==> src/rtl/plru_pkg.sv <==
// Shared types and tree-walk helpers for the tree pseudo-LRU controller.
// Helpers work on a 16-way-wide tree; callers pass the real tree depth.
package plru_pkg;

  typedef enum logic {INIT, READY} plru_state_t;

  localparam int MAX_ASSOC  = 16;
  localparam int MAX_LEVELS = 4;
  localparam int TREE_BITS  = MAX_ASSOC - 1;

  typedef logic [TREE_BITS-1:0]  tree_t;
  typedef logic [MAX_LEVELS-1:0] way_t;

  // Follow the node bits from the root; each level shifts in one way-index bit.
  function automatic way_t plru_victim(tree_t bits, int levels);
    way_t way;
    way_t node;
    logic b;
    way  = '0;
    node = '0;
    for (int l = 0; l < MAX_LEVELS; l++) begin
      if (l < levels) begin
        b    = bits[node];
        way  = {way[MAX_LEVELS-2:0], b};
        node = (node << 1) + 4'd1 + {3'b000, b};
      end
    end
    return way;
  endfunction

  // Point every node on the path to `way` away from it; off-path bits keep their value.
  function automatic tree_t plru_update(tree_t bits, way_t way, int levels);
    tree_t res;
    way_t  node;
    way_t  wsh;
    logic  d;
    res  = bits;
    node = '0;
    wsh  = way << (MAX_LEVELS - levels);
    for (int l = 0; l < MAX_LEVELS; l++) begin
      if (l < levels) begin
        d         = wsh[MAX_LEVELS-1];
        res[node] = ~d;
        node      = (node << 1) + 4'd1 + {3'b000, d};
        wsh       = wsh << 1;
      end
    end
    return res;
  endfunction

  // Nodes touched by an access to `way`; used as a bit write-enable so no read is needed.
  function automatic tree_t plru_path_mask(way_t way, int levels);
    tree_t res;
    way_t  node;
    way_t  wsh;
    logic  d;
    res  = '0;
    node = '0;
    wsh  = way << (MAX_LEVELS - levels);
    for (int l = 0; l < MAX_LEVELS; l++) begin
      if (l < levels) begin
        d         = wsh[MAX_LEVELS-1];
        res[node] = 1'b1;
        node      = (node << 1) + 4'd1 + {3'b000, d};
        wsh       = wsh << 1;
      end
    end
    return res;
  endfunction

endpackage

==> src/rtl/plru_state_ram.sv <==
// Per-set tree-bit storage: synchronous bit-masked write, asynchronous read.
module plru_state_ram #(
  parameter int DATA_W   = 3,
  parameter int NUM_SETS = 64,
  localparam int IDX_W   = $clog2(NUM_SETS)
) (
  input  logic              clk,
  input  logic              we,
  input  logic [IDX_W-1:0]  waddr,
  input  logic [DATA_W-1:0] wmask,
  input  logic [DATA_W-1:0] wdata,
  input  logic [IDX_W-1:0]  raddr,
  output logic [DATA_W-1:0] rdata
);

  logic [DATA_W-1:0] mem [NUM_SETS];

  always_ff @(posedge clk) begin
    if (we) mem[waddr] <= (mem[waddr] & ~wmask) | (wdata & wmask);
  end

  assign rdata = mem[raddr];

endmodule

==> src/rtl/plru_tree_ctrl.sv <==
// Tree pseudo-LRU replacement controller with self-initialising set storage.
// Optional macro PLRU_INVALID_FIRST_EN: prefer the lowest invalid way over the tree.
module plru_tree_ctrl #(
  parameter int ASSOC    = 4,
  parameter int NUM_SETS = 64,
  localparam int WAY_W   = $clog2(ASSOC),
  localparam int IDX_W   = $clog2(NUM_SETS)
) (
  input  logic             clk,
  input  logic             rst,
  input  logic             lkp_valid,
  input  logic [IDX_W-1:0] lkp_index,
`ifdef PLRU_INVALID_FIRST_EN
  input  logic [ASSOC-1:0] lkp_way_valid,
`endif
  output logic             victim_valid,
  output logic [WAY_W-1:0] victim_way,
  input  logic             upd_valid,
  input  logic [IDX_W-1:0] upd_index,
  input  logic [WAY_W-1:0] upd_way,
  output logic             ready
);
  import plru_pkg::*;

  localparam int LEVELS = WAY_W;
  localparam int NODE_W = ASSOC - 1;

  plru_state_t       state;
  logic [IDX_W-1:0]  init_cnt;
  logic              upd_acc;
  logic              lkp_acc;
  logic              bypass;
  logic              wr_en;
  logic [IDX_W-1:0]  wr_index;
  logic [NODE_W-1:0] wr_mask;
  logic [NODE_W-1:0] wr_bits;
  logic [NODE_W-1:0] rd_bits;
  logic [NODE_W-1:0] lkp_bits_p0;
  logic [WAY_W-1:0]  tree_way_p0;
  logic [WAY_W-1:0]  victim_way_p0;

  assign upd_acc = upd_valid & ready;
  assign lkp_acc = lkp_valid & ready;
  assign bypass  = upd_acc & lkp_valid & (upd_index == lkp_index);

  always_comb begin
    wr_en    = 1'b0;
    wr_index = upd_index;
    wr_mask  = '0;
    wr_bits  = '0;
    if (state == INIT) begin
      wr_en    = 1'b1;
      wr_index = init_cnt;
      wr_mask  = '1;
    end else begin
      wr_en    = upd_acc;
      wr_mask  = NODE_W'(plru_path_mask(MAX_LEVELS'(upd_way), LEVELS));
      wr_bits  = NODE_W'(plru_update('0, MAX_LEVELS'(upd_way), LEVELS));
    end
  end

  plru_state_ram #(
    .DATA_W   (NODE_W),
    .NUM_SETS (NUM_SETS)
  ) u_state_ram (
    .clk   (clk),
    .we    (wr_en),
    .waddr (wr_index),
    .wmask (wr_mask),
    .wdata (wr_bits),
    .raddr (lkp_index),
    .rdata (rd_bits)
  );

  // Stage p0: read, same-set update bypass and victim selection
  always_comb begin
    lkp_bits_p0 = rd_bits;
    if (bypass)
      lkp_bits_p0 = NODE_W'(plru_update(TREE_BITS'(rd_bits), MAX_LEVELS'(upd_way), LEVELS));
    tree_way_p0   = WAY_W'(plru_victim(TREE_BITS'(lkp_bits_p0), LEVELS));
    victim_way_p0 = tree_way_p0;
`ifdef PLRU_INVALID_FIRST_EN
    for (int i = ASSOC - 1; i >= 0; i--) begin
      if (!lkp_way_valid[i]) victim_way_p0 = WAY_W'(i);
    end
`endif
  end

  // Stage p1: registered victim and control FSM
  always_ff @(posedge clk) begin
    if (rst) begin
      state        <= INIT;
      init_cnt     <= '0;
      ready        <= 1'b0;
      victim_valid <= 1'b0;
      victim_way   <= '0;
    end else begin
      victim_valid <= lkp_acc;
      if (lkp_acc) victim_way <= victim_way_p0;
      case (state)
        INIT: begin
          init_cnt <= init_cnt + IDX_W'(1);
          if (init_cnt == IDX_W'(NUM_SETS - 1)) begin
            state <= READY;
            ready <= 1'b1;
          end
        end
        READY:   ready <= 1'b1;
        default: state <= INIT;
      endcase
    end
  end

endmodule

==> config.mk <==
export PLATFORM = ihp-sg13g2
export DESIGN_NAME = plru_tree_ctrl
export DESIGN_NICKNAME = d
export VERILOG_FILES = /design/src/rtl/plru_pkg.sv /design/src/rtl/plru_state_ram.sv /design/src/rtl/plru_tree_ctrl.sv
export SDC_FILE = /design/constraint.sdc
export NUM_CORES = 1
export LEC_CHECK = 0
export ABC_AREA = 1
export ABC_CLOCK_PERIOD_IN_PS = 4900
export BUFFER_PORTS_ARGS = -buffer_cell sg13g2_buf_2
export CAP_MARGIN = 25
export CORE_ASPECT_RATIO = 0.7
export CORE_MARGIN = 18
export CORE_UTILIZATION = 40
export DETAILED_ROUTE_END_ITERATION = 12
export PLACE_DENSITY = 0.6
export SYNTH_ARGS = -nofsm -noshare
export SYNTH_HDL_FRONTEND = slang
export SYNTH_SLANG_ARGS = --single-unit
==> constraint.sdc <==
create_clock -name clk -period 4.9 [get_ports clk]
set_input_delay 0.49 -clock clk [delete_from_list [all_inputs] [get_ports clk]]
set_output_delay 0.49 -clock clk [all_outputs]
set_load 0.005 [all_outputs]
==> summary.md <==
| Metric | Value |
|---|---|
| Netlist cell types | `30` |
| Crit. End Element | `register` |
| Status | `completed` |
| Post-CTS sizing | `0` |
| Min Hold Slack | `0.290 ns` |
| Hpwl dp | `43300 um` |
| Gate Count Post-Synth | `1736` |
| Die height | `238 um` |
| Final Hold Viols | `0` |
| Total Routing Usage GR | `0.0923` |
| Psw | `0.688 mW` |
| Power Dens Cells | `156 nW/um^2` |
| Multi-input gate area | `10900 sq um` |
| Vias | `11300` |
| Antenna Cells | `0` |
| # Taps | `0` |
| Sw Ratio | `0.171` |
| Worst R2R Setup Slack | `1.73 ns` |
| TritonCTS Sinks | `203` |
| Final Skew | `0.00873 ns` |
| Post-Synthesis Cell Area | `23300 sq um` |
| Root buffer cell | `buf_16` |
| Commonest cells after routing, fill and taps aside | `nand2_1 (411), nand2_2 (229), dfrbpq_1 (203), tiehi (203), inv_1 (196)` |
| Inserted Clock Buffers | `31` |
| Initial Util | `0.404` |
| Filler Cell Count | `3593` |
| FF+latch count, synth | `203` |
| DRT iter0 DRCs | `550` |
| Max Cap Viol | `0` |
| Final period demand of the worst path | `3.17 ns` |
| Pre-Repair DR Iteration Count | `4` |
| CP delay by family, top | `buffers and inverters` |
| Worst path slowest cell | `buf_1` |
| Slew Limit Headroom | `0.801` |
| Pleak | `2090 nW` |
| Die Wd | `325 um` |
| Core area | `57700 sq um` |
| Initial antenna violation count | `0` |
| Seq pwr share | `0.567` |
| HP Class | `reg -> reg` |
| Post-DP Area | `24400 sq um` |
| Worst-path fanout max | `8` |
| Final WL | `55300 um` |
| Tcrit/Tclk final | `0.648` |
| Synth Area per Inst | `13.4 sq um` |
| Die area | `77300 sq um` |
| Sequential area share after synthesis | `0.426` |
| Slew Viols, Final | `0` |
| Standard-cell rows | `53` |
| Pin count of the biggest net entering global routing | `9` |
| Data arrival, critical path | `3.31 ns` |
| Synth area leader | `dfrbpq_1` |
| Io pins | `22` |
| Synth top area share | `0.426` |
| H-tree depth | `2` |
| Layout area overhead | `11.0%` |
| Setup-failing EPs final | `0` |
| CP dominant cell by count | `buf_1` |
| Vias per cell | `5.61` |
| Fin nets | `2033` |
| Post-route cell area | `25900 sq um` |
| Final setup TNS | `0 ns` |
| YS warnings | `1` |
| VDD IR max | `0.0163 V` |
| Commonest non-fill, non-tap cell in the layout | `nand2_1` |
| Clk pin slew, worst setup/hold paths | `0.02 ns` |
| Clock latency on the worst-skew pair | `0.26 ns` |
| Internal power | `3.34 mW` |
| Max stage delay on crit path | `0.27 ns` |
| Gpl congestion | `0.504` |
| Largest cells by area after synthesis | `dfrbpq_1 (43%), nand2_1 (13%), nand2_2 (11%), nand3_1 (5.8%), o21ai_1 (5.3%)` |
| Wire per inst | `27.5 um` |
| GRT overflow | `0` |
| Crit path cell chain | `buf_1, nor2b_2, nor2b_1, buf_1, buf_1, nand2_2, buf_1, inv_1, nand2_1, nand2_1, nor2_1, nand2_1, nand2_1, nand2_2, nor2_2, nand2_2, nand2_2, nand2_2, buf_1, buf_1, buf_1, nand2_1, nand2_1` |
| Post-route DRC | `0` |
| Global-route wire length before repair | `82800 um` |
| Worst Path Required | `5.04 ns` |
| Register area | `9940 sq um` |
| Clk pwr share | `0.381` |
| Post-CTS setup buffers | `0` |
| CTS tree | `done` |
| RSZ-0062 raised after global routing | `no` |
| Max-fanout violation count | `0` |
| Vias in the first global route | `11500` |
| Worst Path Class, Setup | `reg -> reg` |
| Longest Clk Path Bufs | `3` |
| Tightest Pin Transition | `0.498 ns` |
| Crit start category | `register` |
| Fmax | `0.315 GHz` |
| Hold bufs inserted after CTS | `0` |
| Share of cells above drive strength 1 | `0.167` |
| Port bufs | `21` |
| Combinational fraction of design power | `0.053` |
| Worst Path Buf+Inv | `8` |
| Antenna-violating nets left | `0` |
final cells by class:
type,count,share of cell area
clock buffers,34,0.0595
tie cells,203,0.0569
multi-input cells,1248,0.420
repair buffers,120,0.0351
flip-flops and latches,203,0.384
inverters,208,0.0450
power groups by stage:
stage,Combinational [mW],Clock (mW),Sequential [mW]
2_1_floorplan,0.146,0,2.30
3_5_place_dp,0.206,0,2.30
3_3_place_gp,0.203,0,2.30
6_report,0.212,1.53,2.28
4_1_cts,0.207,1.54,2.28
5_1_grt,0.237,1.61,2.29
stage by stage:
stage | total power [mW] | util | setup WS, ns | instances
finish | 4.03 | 0.449 | 1.73 | 2016
global route | 4.13 | 0.449 | 1.47 | 2016
CTS | 4.04 | 0.449 | 1.81 | 2016
detailed placement | 2.51 | 0.422 | 1.70 | 1982
global placement | 2.51 | 0.422 | 1.78 | 1982
floorplan | 2.44 | - | 3.12 | 1938
Yosys cell counts, drive strengths merged:
master / instances
nand3: 150
buf: 76
and2: 1
nand4: 1
o21ai: 137
nor3: 11
nand2b: 32
xor2: 6
dfrbpq: 203
nand3b: 1
nor4: 1
a21o: 2
nor2: 174
nor2b: 8
inv: 208
tiehi: 1
nand2: 640
a21oi: 84
per-layer routing:
layer   part of all wire  GRT usage  vias to the layer above  wire, um
Metal1                 -          -                     5907         -
Metal4             0.025   0.000715                        2      1410
Metal2              0.44      0.187                     5161     24400
Metal5           0.00043          0                        -        24
Metal3              0.53      0.181                      230     29500
registers in the layout, indices dropped and copies added (netlist names):
signal           flops
init_cnt             6
ready                1
state                1
u_state_ram.mem    192
victim_valid         1
victim_way           2
kinds of logic (layout without fill, tap and decap cells):
logic type / Yosys count / count (layout) / synth area share
compound gates: 223 / 223 / 0.0872
xor+xnor: 6 / 6 / 0.00373
buf+inv: 284 / 362 / 0.107
flops: 203 / 203 / 0.426
other cells: 1 / 203 / 0.000311
simple gates: 1019 / 1019 / 0.375
worst reg2reg max path, stage by stage (launching register included):
cell	delay, ns
dfrbpq_1	0.21
buf_1	0.21
nor2b_2	0.10
nor2b_1	0.23
buf_1	0.27
buf_1	0.22
nand2_2	0.14
buf_1	0.21
inv_1	0.08
nand2_1	0.05
nand2_1	0.04
nor2_1	0.04
nand2_1	0.05
nand2_1	0.06
nand2_2	0.05
nor2_2	0.03
nand2_2	0.03
nand2_2	0.04
nand2_2	0.11
buf_1	0.25
buf_1	0.25
buf_1	0.26
nand2_1	0.09
nand2_1	0.04
final timing paths:
| check | from | endpoint | cells past startpoint |
|---|---|---|---|
| worst max register to register | state | u_state_ram.mem[0][2] | 23 |
| worst min register to register | u_state_ram.mem[36][0] | u_state_ram.mem[36][0] | 2 |
| worst min-delay path | u_state_ram.mem[36][0] | u_state_ram.mem[36][0] | 2 |
| worst max-delay path | state | u_state_ram.mem[0][2] | 23 |
Power figures use the tool's default switching activity.
